**config.mk**
```make
export PLATFORM = asap7
export DESIGN_NAME = spi_mult_sequencer
export DESIGN_NICKNAME = d
export VERILOG_FILES = /design/src/rtl/spi_mult_sequencer.sv
export SDC_FILE = /design/constraint.sdc
export NUM_CORES = 1
export LEC_CHECK = 0
export BUFFER_PORTS_ARGS = -buffer_cell BUFx2_ASAP7_75t_R
export CAP_MARGIN = 20
export CORE_MARGIN = 2
export CORE_UTILIZATION = 45
export CORNER = TC
export DETAILED_ROUTE_END_ITERATION = 8
export GPL_ROUTABILITY_DRIVEN = 1
export PLACE_DENSITY = 0.71
export SLEW_MARGIN = 20
export SYNTH_ARGS = -nofsm -noshare
export SYNTH_HDL_FRONTEND = slang
export SYNTH_SLANG_ARGS = --single-unit
```
**constraint.sdc**
```tcl
# times in ps, capacitances in fF
create_clock -name clk -period 790 [get_ports clk]
set_input_delay 39.5 -clock clk [delete_from_list [all_inputs] [get_ports clk]]
set_output_delay 39.5 -clock clk [all_outputs]
set_load 10 [all_outputs]
```
**src/rtl/spi_mult_sequencer.sv**
```systemverilog
// spi_mult_sequencer
// Pairs consecutive received words into operands A and B and multiplies them
// with an iterative shift-add core, one multiplier bit per cycle. The product
// is streamed out as two words, high word first, on a valid/ready interface.
//
// Build option: define MULT_SIGNED_EN for two's-complement operands (the core
// multiplies magnitudes; the product is negated on load when signs differ).
//
// Ports:
//   clk       clock
//   reset     asynchronous active-low reset
//   rx_valid  one-cycle strobe, rx_data holds a received word
//   rx_data   received word
//   tx_ready  downstream accepts tx_data this cycle
//   tx_valid  tx_data holds a product word
//   tx_data   product word (high, then low); 0 when tx_valid is low
//   busy      high while multiplying or sending
//   overrun   sticky; set when an rx_valid strobe is dropped
module spi_mult_sequencer #(
  parameter int unsigned WIDTH = 16
) (
  input  logic             clk,
  input  logic             reset,
  input  logic             rx_valid,
  input  logic [WIDTH-1:0] rx_data,
  input  logic             tx_ready,
  output logic             tx_valid,
  output logic [WIDTH-1:0] tx_data,
  output logic             busy,
  output logic             overrun
);

  localparam int unsigned PW = 2 * WIDTH;
  localparam int unsigned AW = PW + 1;
  localparam int unsigned CW = $clog2(WIDTH + 1);

  typedef enum logic [2:0] {
    IDLE    = 3'd0,
    WAIT_B  = 3'd1,
    MULT    = 3'd2,
    SEND_HI = 3'd3,
    SEND_LO = 3'd4
  } state_t;

  state_t           state_q, state_d;
  logic [WIDTH-1:0] op_a_q, op_a_d;
  logic [AW-1:0]    acc_q, acc_d;
  logic [CW-1:0]    cnt_q, cnt_d;
  logic [PW-1:0]    prod_q, prod_d;
  logic [WIDTH:0]   upper_sum;
  logic             tx_valid_d, busy_d, overrun_d;
  logic [WIDTH-1:0] tx_data_d;

`ifdef MULT_SIGNED_EN
  logic neg_a_q, neg_a_d;
  logic neg_q, neg_d;

  function automatic logic [WIDTH-1:0] magnitude(input logic [WIDTH-1:0] x);
    return x[WIDTH-1] ? (~x + WIDTH'(1)) : x;
  endfunction
`endif

  // State and datapath registers
  always_ff @(posedge clk or negedge reset) begin
    if (!reset) begin
      state_q  <= IDLE;
      op_a_q   <= '0;
      acc_q    <= '0;
      cnt_q    <= '0;
      prod_q   <= '0;
      tx_valid <= 1'b0;
      tx_data  <= '0;
      busy     <= 1'b0;
      overrun  <= 1'b0;
`ifdef MULT_SIGNED_EN
      neg_a_q  <= 1'b0;
      neg_q    <= 1'b0;
`endif
    end else begin
      state_q  <= state_d;
      op_a_q   <= op_a_d;
      acc_q    <= acc_d;
      cnt_q    <= cnt_d;
      prod_q   <= prod_d;
      tx_valid <= tx_valid_d;
      tx_data  <= tx_data_d;
      busy     <= busy_d;
      overrun  <= overrun_d;
`ifdef MULT_SIGNED_EN
      neg_a_q  <= neg_a_d;
      neg_q    <= neg_d;
`endif
    end
  end

  // Upper half of the accumulator plus the multiplicand when the current
  // multiplier bit (acc LSB) is set; W+1 bits hold the carry.
  always_comb begin
    upper_sum = acc_q[AW-1:WIDTH];
    if (acc_q[0]) begin
      upper_sum = acc_q[AW-1:WIDTH] + (WIDTH+1)'(op_a_q);
    end
  end

  // Next-state, datapath and registered-output logic
  always_comb begin
    state_d   = state_q;
    op_a_d    = op_a_q;
    acc_d     = acc_q;
    cnt_d     = cnt_q;
    prod_d    = prod_q;
    overrun_d = overrun;
`ifdef MULT_SIGNED_EN
    neg_a_d   = neg_a_q;
    neg_d     = neg_q;
`endif

    case (state_q)
      IDLE: begin
        if (rx_valid) begin
`ifdef MULT_SIGNED_EN
          op_a_d  = magnitude(rx_data);
          neg_a_d = rx_data[WIDTH-1];
`else
          op_a_d  = rx_data;
`endif
          state_d = WAIT_B;
        end
      end
      WAIT_B: begin
        // Multiplier sits in the low half and is consumed LSB first.
        if (rx_valid) begin
`ifdef MULT_SIGNED_EN
          acc_d = {{(WIDTH+1){1'b0}}, magnitude(rx_data)};
          neg_d = neg_a_q ^ rx_data[WIDTH-1];
`else
          acc_d = {{(WIDTH+1){1'b0}}, rx_data};
`endif
          cnt_d   = '0;
          state_d = MULT;
        end
      end
      MULT: begin
        if (cnt_q == CW'(WIDTH)) begin
`ifdef MULT_SIGNED_EN
          prod_d = neg_q ? (~acc_q[PW-1:0] + PW'(1)) : acc_q[PW-1:0];
`else
          prod_d = acc_q[PW-1:0];
`endif
          state_d = SEND_HI;
        end else begin
          acc_d = {upper_sum, acc_q[WIDTH-1:0]} >> 1;
          cnt_d = cnt_q + CW'(1);
        end
      end
      SEND_HI: begin
        if (tx_ready) state_d = SEND_LO;
      end
      SEND_LO: begin
        if (tx_ready) state_d = IDLE;
      end
      default: state_d = IDLE;
    endcase

    // Strobes arriving while the core is occupied are lost.
    if (rx_valid && (state_q == MULT || state_q == SEND_HI || state_q == SEND_LO)) begin
      overrun_d = 1'b1;
    end

    busy_d     = (state_d == MULT) || (state_d == SEND_HI) || (state_d == SEND_LO);
    tx_valid_d = (state_d == SEND_HI) || (state_d == SEND_LO);
    tx_data_d  = '0;
    if (state_d == SEND_HI) begin
      tx_data_d = prod_d[PW-1:WIDTH];
    end else if (state_d == SEND_LO) begin
      tx_data_d = prod_d[WIDTH-1:0];
    end
  end

endmodule
```
==> results of run 1 <==
## stage by stage
step | instances | power (mW) | area, um^2 | hold WS, ps
after global routing | 815 | 0.750 | 97.5 | 1.01
after CTS | 812 | 0.717 | 97.2 | 0.491
after floorplan | 679 | 0.606 | 91.8 | 18.3
after detailed placement | 781 | 0.640 | 94.6 | 55.3
after global placement | 781 | 0.632 | 94.6 | 54.6
final | 815 | 0.721 | 97.5 | 4.75
## flip-flops by register name (all words and copies together) (netlist names)
signal	flops
acc_q	32
prod_q	32
op_a_q	16
tx_data	16
cnt_q	5
state_q	3
busy	1
overrun	1
tx_valid	1
## worst reg2reg max path: cells and delay by family, from the launching register on
kind	cells	stage delay (ps)
and+or+nand+nor	2	218
DFF	1	91
AOI/OAI and AO/OA	2	99
buffers and inverters	1	26
## what timing repair did
| action | in CTS | in global routing |
|---|---|---|
| gates resized for setup | 0 | 0 |
| endpoints found under the hold margin | 53 | 4 |
| hold buffers | 16 | 1 |
## layout make-up
cell class                      instances  area (um^2)  share of cell area, %
Multi-Input combinational cell        379         41.3                   42.4
Sequential cell                       107         40.6                   41.6
Tie cell                              107         4.68                   4.80
Timing Repair Buffer                   60         4.58                   4.69
Tap cell                              100         2.92                   2.99
Inverter                               47         2.06                   2.11
Clock buffer                           11         1.06                   1.09
Clock inverter                          4        0.335                  0.344
## power by group
part           total, mW  switching (mW)  internal (mW)
clock network     0.0778          0.0521         0.0257
registers          0.255          0.0713          0.184
logic              0.388           0.210          0.178
## cells in the final DEF, fill, tap and decap left out, drive strengths merged, types with 10 or more instances in the layout
cell type  synthesis  final
AOI21             38     38
XOR2              14     14
BUF               39     71
OR2               20     20
DFFASRHQN        107    107
AO21              26     26
XNOR2             10     10
OAI21             20     20
INV               47     51
OR3               26     26
AND3              28     28
OA211             22     22
NOR2              21     21
OA21              29     29
TIEHI              1    107
AO32              31     31
NAND2             46     46
MAJ               14     14
## worst paths after layout
check                             from           to  slack (ps)  cells past startpoint
setup reg to reg            state_q[1]   tx_data[3]         338                      5
hold reg to reg             prod_q[15]   prod_q[15]          54                      1
setup / recovery            state_q[1]   tx_data[3]         338                      5
hold / removal             rx_data[14]   op_a_q[14]           5                      3
max in group asynchronous        reset    op_a_q[5]         611                      4
min in group asynchronous        reset  tx_data[10]          12                      3
## metal layers
| metal | routed length (um) | vias to the layer above | share of wire [%] | global-route usage [%] |
|---|---|---|---|---|
| M2 | 660 | 3470 | 37 | 15.4 |
| M6 | 0 | 0 | 0 | 0 |
| M5 | 36 | 0 | 2.0 | 1.44 |
| M3 | 956 | 349 | 53 | 14.5 |
| M7 | 0 | - | 0 | 0 |
| M1 | - | 2161 | - | - |
| M4 | 154 | 34 | 8.5 | 1.85 |
## cells by family after synthesis
kind of cell	Yosys count	synth area share, %
AND/OR/NAND/NOR	165	17.9
flip-flops	107	46.5
other	1	0.0502
XOR/XNOR	24	4.47
AO/OA/AOI/OAI	175	22.8
buffers and inverters	86	5.97
adder cells (fa/ha/maj)	15	2.34
==> metrics.md, run 1 <==
| Metric | Value |
|---|---|
| Status | `complete, no violations` |
| CTS Buf Count | `9` |
| Core ar. | `187 um^2` |
| Area Overhead vs Synth | `11.9%` |
| Clock-pin slew on the worst setup and hold paths | `30 ps` |
| Die H | `17.9 um` |
| Area leader, netlist | `DFFASRHQNx1` |
| Share of cells above drive strength 1 | `27.8%` |
| Slowest-stage cell, CP | `NAND2x2` |
| Post-CTS Setup Bufs | `0` |
| N_diodes | `0` |
| Maxcap violations | `0` |
| Pre-CTS setup slack | `351 ps` |
| Root Driver | `BUFx4` |
| Synth top area cells | `DFFASRHQNx1 47%, AOI21x1 5.1%, NAND2x1 4.3%, AO32x1 4.1%, OA21x2 3.4%` |
| Synth Cell Area | `87.2 um^2` |
| TritonCTS clock tree | `built` |
| WP buf/inv | `1` |
| Avg Vias per Cell | `7.38` |
| Starting Density | `46.7%` |
| Vias in the first global route | `5,466` |
| Library cells used by synthesis | `37` |
| Largest net degree at the start of global routing | `69` |
| Crit Path Category | `flip-flop to flip-flop` |
| CP Cell Sequence | `INVx1, AND3x1, NAND2x2, OA21x2, AO32x1` |
| Critical Path Start Type | `flip-flop` |
| Syn Inst Count | `573` |
| Syn Area/Cell | `0.152 um^2` |
| Avg WL per Cell | `2.22 um` |
| CP Data Arrival Time | `501 ps` |
| Final hold vios | `0` |
| CP peak stage delay | `140 ps` |
| Area share of the largest cell type after synthesis | `46.5%` |
| DP HPWL | `1.31 mm` |
| GP Congestion | `0.577` |
| Synth cell count leaders | `107 x DFFASRHQNx1, 47 x INVx1, 43 x NAND2x1, 38 x AOI21x1, 32 x BUFx2` |
| Sink Count | `107` |
| Setup TNS Final | `0 ps` |
| Fin Clk Skew | `5.03 ps` |
| Vias | `6,014` |
| GRT Util Overall | `6.85%` |
| Final Cycle Share | `57.2%` |
| Required time of the critical path | `839 ps` |
| Pwr Density | `7390 mW/mm^2` |
| Crit-path max FO | `46` |
| Synth Warn # | `1` |
| 1st-iter DRT viols | `136` |
| Die area | `321 um^2` |
| Drc violations | `0` |
| Worst Tran Pin Value | `241 ps` |
| Fillers | `992` |
| Setup violators final | `0` |
| Delay-heaviest family, CP | `simple AND/OR/NAND/NOR gates` |
| Fin util | `52.3%` |
| CTS max path bufs | `2` |
| Worst VDD drop | `0.00201 V` |
| Fmax | `2.21 GHz` |
| Asr flop ratio synth | `100%` |
| Top_reg_cell synth | `DFFASRHQNx1` |
| Max H-tree Level | `3` |
| Sequential-to-total area share from yosys stat | `46.5%` |
| Final nets | `732` |
| Pre-Repair DR Iteration Count | `4` |
| RSZ-0062 raised after global routing | `no` |
| Leakage power | `63.8 nW` |
| Die Width | `17.9 um` |
| IO Pins | `39` |
| First-pass GRT wire length | `2.87 mm` |
| # rows | `50` |
| Synth Register Bits | `107` |
| Period minus WS final | `452 ps` |
| Gr ovfl total | `0` |
| Port-buffer cells | `38` |
| Worst slew margin | `24.5%` |
| Worst Hold Class | `primary input to flip-flop` |
| Worst-Skew Late Latency | `68 ps` |
| Top-count cell post-synth | `DFFASRHQNx1` |
| Antenna-violating nets left | `0` |
| Slew Limit Fails | `0` |
| Crit path capture type | `flip-flop` |
| Final setup margin | `338 ps` |
| Final WL | `1.81 mm` |
No activity file was read; power rests on OpenSTA's default activity.
==> run 2: changes to the inputs <==
==> constraint.sdc (replaced) <==
# times in ps, capacitances in fF
create_clock -name clk -period 435 [get_ports clk]
set_input_delay 21.75 -clock clk [delete_from_list [all_inputs] [get_ports clk]]
set_output_delay 21.75 -clock clk [all_outputs]
set_load 10 [all_outputs]
==> metrics.md, run 2 (synthesis gave the netlist of run 1 again) <==
| Metric | Value |
|---|---|
| Status | `complete, no violations` |
| Post-cts sizing count | `0 (unchanged)` |
| Required time of the critical path | `487 ps (-352 ps)` |
| Die Width | `17.9 um (unchanged)` |
| 1st-iter DRT viols | `193 (+42%)` |
| Port-buffer cells | `38 (unchanged)` |
| Die area | `321 um^2 (unchanged)` |
| Root Driver | `BUFx4` |
| Fmax | `2.74 GHz (+24%)` |
| Avg WL per Cell | `2.07 um (-6.8%)` |
| Min-delay src | `rx_data[5]` |
| R2R setup slack | `70 ps (-268 ps)` |
| Crit-path max FO | `23 (-50%)` |
| Biggest regs | `acc_q (32), prod_q (32)` |
| Antenna-violating nets left | `0 (unchanged)` |
| Power, Total | `1.34 mW (+86%)` |
| Starting Density | `46.7% (unchanged)` |
| Gr ovfl total | `0 (unchanged)` |
| Worst Hold End | `op_a_q[5]` |
| N_diodes | `0 (unchanged)` |
| Final hold slack | `1.87 ps (-2.89 ps)` |
| Fillers | `960 (-3.2%)` |
| Slew Limit Fails | `0 (unchanged)` |
| Core ar. | `187 um^2 (unchanged)` |
| GRT Util Overall | `6.52% (-0.33 points)` |
| Leakage power | `68.0 nW (+6.5%)` |
| Share of cells above drive strength 1 | `30.8% (+3.0 points)` |
| GP Congestion | `0.558 (-3.3%)` |
| Period minus WS final | `365 ps (-87.5 ps)` |
| CP Data Arrival Time | `417 ps (-84 ps)` |
| Crit Path Category | `flip-flop to flip-flop` |
| Hold Path Depth | `4 (+1)` |
| Drc violations | `0 (unchanged)` |
| TritonCTS clock tree | `built` |
| IO Pins | `39 (unchanged)` |
| Largest net degree at the start of global routing | `71 (+2.9%)` |
| Avg Vias per Cell | `7.18 (-2.7%)` |
| Pwr Density | `13,200 mW/mm^2 (+79%)` |
| Commonest cells after routing, fill and taps aside | `107 x DFFASRHQNx1, 107 x TIEHIx1, 78 x BUFx2` |
| Maxcap violations | `0 (unchanged)` |
| Critical Path Start Type | `flip-flop` |
| Final nets | `762 (+4.1%)` |
| Fin Clk Skew | `6.33 ps (+1.30 ps)` |
| Final hold vios | `0 (unchanged)` |
| Vias in the first global route | `5,413 (-0.97%)` |
| Placed cell areas | `95.3 um^2 (+0.68%)` |
| Worst Tran Pin Value | `132 ps (-110 ps)` |
| # rows | `50 (unchanged)` |
| Vias | `6,072 (+0.96%)` |
| R2R Path Start | `cnt_q[0]` |
| DP HPWL | `1.27 mm (-3.1%)` |
| Setup violators final | `0 (unchanged)` |
| FF-to-FF path depth | `5 (unchanged)` |
| Final WL | `1.75 mm (-3.3%)` |
| Setup TNS Final | `0 ps (unchanged)` |
| Pre-Repair DR Iteration Count | `4 (unchanged)` |
| Worst Hold Class | `primary input to flip-flop` |
| Final Cycle Share | `83.8% (+27 points)` |
| Post-CTS Setup Bufs | `0 (unchanged)` |
| R2r endpoint | `acc_q[4]` |
| Max H-tree Level | `3 (unchanged)` |
| Worst-Skew Late Latency | `70 ps (+3 ps)` |
| CTS Buf Count | `9 (unchanged)` |
| Final Cell Area | `101 um^2 (+3.6%)` |
| Area Overhead vs Synth | `16.0%` |
| Crit path capture type | `flip-flop` |
| RSZ-0062 raised after global routing | `no` |
| Worst VDD drop | `0.00442 V (+120%)` |
| Sink Count | `107 (unchanged)` |
| CTS max path bufs | `2 (unchanged)` |
| Clock-pin slew on the worst setup and hold paths | `37 ps (+6 ps)` |
| Die H | `17.9 um (unchanged)` |
| Worst slew margin | `58.9% (+34 points)` |
| First-pass GRT wire length | `2.76 mm (-3.8%)` |
-- run 2: cell count changes in the layout (fill, tap and decap cells not counted), sizes merged --
cell / previous run / this run
CKINVDC: 0 / 2
INV: 51 / 52
BUF: 71 / 99
-- run 2: through the flow --
step                      std cells  setup slack, ps  utilization (%)
after floorplan                 679              108                -
after global placement          787             81.9             51.0
after detailed placement        787             74.9             51.0
after CTS                       839             74.2             53.6
after global routing            846             60.5             54.2
final                           846             70.3             54.2
-- run 2: worst max-delay path by stage --
| stage | from | to | slack, ps |
|---|---|---|---|
| 2_1_floorplan | acc_q[16] | acc_q[23] | 108 |
| 3_3_place_gp | cnt_q[0] | acc_q[15] | 82 |
| 3_5_place_dp | cnt_q[0] | acc_q[4] | 75 |
| 4_1_cts | cnt_q[0] | acc_q[7] | 74 |
| 5_1_grt | cnt_q[0] | acc_q[0] | 61 |
| 6_report | cnt_q[0] | acc_q[4] | 70 |
-- run 2: layout make-up --
cell class | count | area, um^2 | share of cell area [%]
multi-input combinational | 379 | 41.3 | 40.9
sequential | 107 | 40.6 | 40.1
timing repair buffer | 90 | 7.32 | 7.24
tie | 107 | 4.68 | 4.63
tap | 100 | 2.92 | 2.88
inverter | 47 | 2.06 | 2.03
clock inverter | 7 | 1.28 | 1.27
clock buffer | 9 | 0.919 | 0.909
-- run 2: report_power, final --
| part | internal, mW | switching (mW) | total, mW | leakage [nW] |
|---|---|---|---|---|
| logic | 0.332 | 0.383 | 0.714 | 48.8 |
| clock network | 0.0514 | 0.115 | 0.166 | 2.30 |
| registers | 0.334 | 0.125 | 0.458 | 16.9 |
| total | 0.717 | 0.623 | 1.34 | 68.0 |
-- run 2: worst max-delay path, cell delays in order, from the launching register on --
cell	delay (ps)
DFFASRHQNx1	88
AND5x2	87
NOR3x1	39
OA21x2	57
OA211x2	56
AOI21x1	14
-- run 2: routing by layer --
metal | GRT usage (%) | wire length (um)
M2 | 14.8 | 652
M3 | 13.6 | 920
M4 | 1.97 | 143
M5 | 1.23 | 33
M6 | 0 | 0
M7 | 0 | 0
-- run 2: timing repair --
item	in CTS	in global routing
endpoints found under the setup margin	0	0
hold endpoints to repair	102	75
hold buffers	36	5
==> run 3: changes to the inputs <==
--- a/config.mk
+++ b/config.mk
@@ -12,7 +12,7 @@
 export CORNER = TC
 export DETAILED_ROUTE_END_ITERATION = 8
 export GPL_ROUTABILITY_DRIVEN = 1
-export PLACE_DENSITY = 0.71
+export PLACE_DENSITY = 0.73
 export SLEW_MARGIN = 20
 export SYNTH_ARGS = -nofsm -noshare
 export SYNTH_HDL_FRONTEND = slang
==> constraint.sdc (replaced) <==
# times in ps, capacitances in fF
create_clock -name clk -period 290 [get_ports clk]
set_input_delay 14.5 -clock clk [delete_from_list [all_inputs] [get_ports clk]]
set_output_delay 14.5 -clock clk [all_outputs]
set_load 10 [all_outputs]
==> metrics.md, run 3 (synthesis gave the netlist of run 1 again) <==
| Metric | Value |
|---|---|
| Status | `finished with violations` |
| Violated checks | `hold timing, setup timing` |
| Root Driver | `BUFx4` |
| WP buf/inv | `1 (+1)` |
| Worst Hold Class | `primary input to asynchronous set/reset pin` |
| Share of cells above drive strength 1 | `38.2% (+7.4 points)` |
| Period minus WS final | `323 ps (-41.7 ps)` |
| Worst slew margin | `45.1% (-14 points)` |
| Worst-Skew Late Latency | `69 ps (about the same)` |
| Placed cell areas | `101 um^2 (+6.2%)` |
| Area Overhead vs Synth | `24.3%` |
| DP HPWL | `1.39 mm (+9.4%)` |
| CP Cell Sequence | `BUFx3, OA222x2, OR5x1, NOR3x2, OA31x2, OR3x1, AND4x1, OR3x1` |
| Sequential Power Share | `26.9% (-7.3 points)` |
| Crit-path max FO | `3 (-87%)` |
| GRT Util Overall | `7.27% (+0.75 points)` |
| M3 wire length | `1.02 mm (+10%)` |
| Slew Limit Fails | `0 (unchanged)` |
| Die area | `321 um^2 (unchanged)` |
| Fmax | `3.10 GHz (+13%)` |
| Drc violations | `0 (unchanged)` |
| TritonCTS clock tree | `built` |
| First-pass GRT wire length | `3.06 mm (+11%)` |
| Pre-CTS setup slack | `-34.7 ps (-110 ps)` |
| Core ar. | `187 um^2 (unchanged)` |
| Biggest regs | `acc_q (32), prod_q (32)` |
| 1st-iter DRT viols | `216 (+12%)` |
| Avg WL per Cell | `2.08 um (+0.58%)` |
| Net Sw Frac | `43.8% (-2.7 points)` |
| IO Pins | `39 (unchanged)` |
| Reg area | `40.6 um^2 (unchanged)` |
| Gr ovfl total | `0 (unchanged)` |
| Required time of the critical path | `344 ps (-144 ps)` |
| Maxcap violations | `0 (unchanged)` |
| Largest net degree at the start of global routing | `73 (+2.8%)` |
| Final hold slack | `-0.423 ps (-2.29 ps)` |
| Final nets | `848 (+11%)` |
| Vias in the first global route | `5,974 (+10%)` |
| R2R setup slack | `-33 ps (-103 ps)` |
| Setup violators final | `13 (+13)` |
| Fin Clk Skew | `4.82 ps (-1.51 ps)` |
| M4 wire length | `198 um (+38%)` |
| CP peak stage delay | `71 ps (-17 ps)` |
| Leakage power | `79.3 nW (+17%)` |
| Cell mode on critical path | `OR3x1` |
| Die H | `17.9 um (unchanged)` |
| Avg Vias per Cell | `7.09 (-1.2%)` |
| Die Width | `17.9 um (unchanged)` |
| Antenna-violating nets left | `0 (unchanged)` |
| Port-buffer cells | `38 (unchanged)` |
| CTS Buf Count | `9 (unchanged)` |
| Final WL | `1.94 mm (+11%)` |
| CTS max path bufs | `2 (unchanged)` |
| Multi-input gate area | `41.4 um^2 (about the same)` |
| Vias | `6,609 (+8.8%)` |
| Final Cycle Share | `111% (+28 points)` |
| Clk pwr share | `10.7% (-1.7 points)` |
| Slowest-stage cell, CP | `DFFASRHQNx1` |
| Top Layer Used | `M5` |
| Commonest cells after routing, fill and taps aside | `107 x DFFASRHQNx1, 107 x TIEHIx1, 91 x BUFx2` |
| # rows | `50 (unchanged)` |
| Final Cell Area | `108 um^2 (+7.1%)` |
| CP Data Arrival Time | `377 ps (-40 ps)` |
| Max H-tree Level | `3 (unchanged)` |
| GP Congestion | `0.544 (-2.5%)` |
| Pwr Density | `20,800 mW/mm^2 (+57%)` |
| Worst Tran Pin Value | `176 ps (+44.0 ps)` |
| Pre-Repair DR Iteration Count | `3 (-1)` |
| Starting Density | `46.7% (unchanged)` |
| Crit path capture type | `flip-flop` |
| Comb pwr share | `62.4% (+9.1 points)` |
| Critical Path Start Type | `flip-flop` |
| Fillers | `882 (-8.1%)` |
| Crit Path Category | `flip-flop to flip-flop` |
| RSZ-0062 raised after global routing | `yes` |
| Worst VDD drop | `0.00564 V (+28%)` |
| M2 wire length | `704 um (+8.0%)` |
| Final setup margin | `-33.0 ps (-103 ps)` |
| Delay-heaviest family, CP | `simple AND/OR/NAND/NOR gates` |
| Switching power | `989 uW (+59%)` |
| Sink Count | `107 (unchanged)` |
| Clock-pin slew on the worst setup and hold paths | `32 ps (-5 ps)` |
| Final hold vios | `1 (+1)` |
| P_int | `1.27 mW (+77%)` |
| N_diodes | `0 (unchanged)` |
[run 3: changes by cell type in the layout (fill, tap and decap cells not counted), moves of 2 or more]
cell     change
BUFx2       +13
INVx5        -2
BUFx16f      -2
BUFx10       +2
BUFx3       +68
INVx8        -2
BUFx6f       +6
INVx4        +3
[run 3: through the flow]
| step | std cells | utilization, % | TNS [ps] | power, mW | hold slack (ps) |
|---|---|---|---|---|---|
| after floorplan | 679 | - | -267 | 1.65 | -6.66 |
| after global routing | 932 | 58.0 | -416 | 2.34 | 0.0972 |
| after CTS | 919 | 57.4 | -323 | 2.22 | 0.101 |
| final | 932 | 58.0 | -298 | 2.26 | -0.423 |
| after global placement | 848 | 54.2 | -248 | 1.92 | 30.0 |
| after detailed placement | 848 | 54.2 | -305 | 1.94 | 29.7 |
[run 3: final timing paths]
check                           start    endpoint  cells after the start
min in group clk           rx_data[8]   op_a_q[8]                      4
min                             reset    tx_valid                      5
max                         acc_q[17]   acc_q[26]                      8
max in group asynchronous       reset  tx_data[6]                      5
min reg2reg                 prod_q[1]   prod_q[1]                      1
max reg2reg                 acc_q[17]   acc_q[26]                      8
[run 3: routing by layer]
| metal | vias to the layer above | global-route usage (%) |
|---|---|---|
| M3 | 443 | 15.3 |
| M4 | 26 | 2.11 |
| M5 | 0 | 0.975 |
| M7 | - | 0 |
| M1 | 2394 | - |
| M2 | 3746 | 16.7 |
| M6 | 0 | 0 |
[run 3: area by class of cell]
type / instances / area share [%]
tap: 100 / 2.69
clock buffer: 11 / 1.08
timing repair buffer: 176 / 13.7
sequential: 107 / 37.5
clock inverter: 5 / 0.700
tie: 107 / 4.32
multi-input combinational: 379 / 38.2
inverter: 47 / 1.91
[run 3: what timing repair did]
action                                  4_1_cts  5_1_grt
endpoints found under the hold margin        69        5
hold buffers                                 49        4
gates resized for setup                       0        2
endpoints found under the setup margin       13       21
setup buffers                                 6        9
pin swaps                                    14       17
[run 3: worst min-delay path, stage by stage]
cell	delay [ps]
BUFx2	13
BUFx2	16
BUFx2	16
BUFx3	16
BUFx10	31
[run 3: power groups by stage]
stage	registers, mW	logic, mW	clock network [mW]
floorplan	0.632	1.02	0
global placement	0.619	1.30	0
detailed placement	0.622	1.32	0
CTS	0.607	1.37	0.243
global route	0.615	1.46	0.256
finish	0.608	1.41	0.242
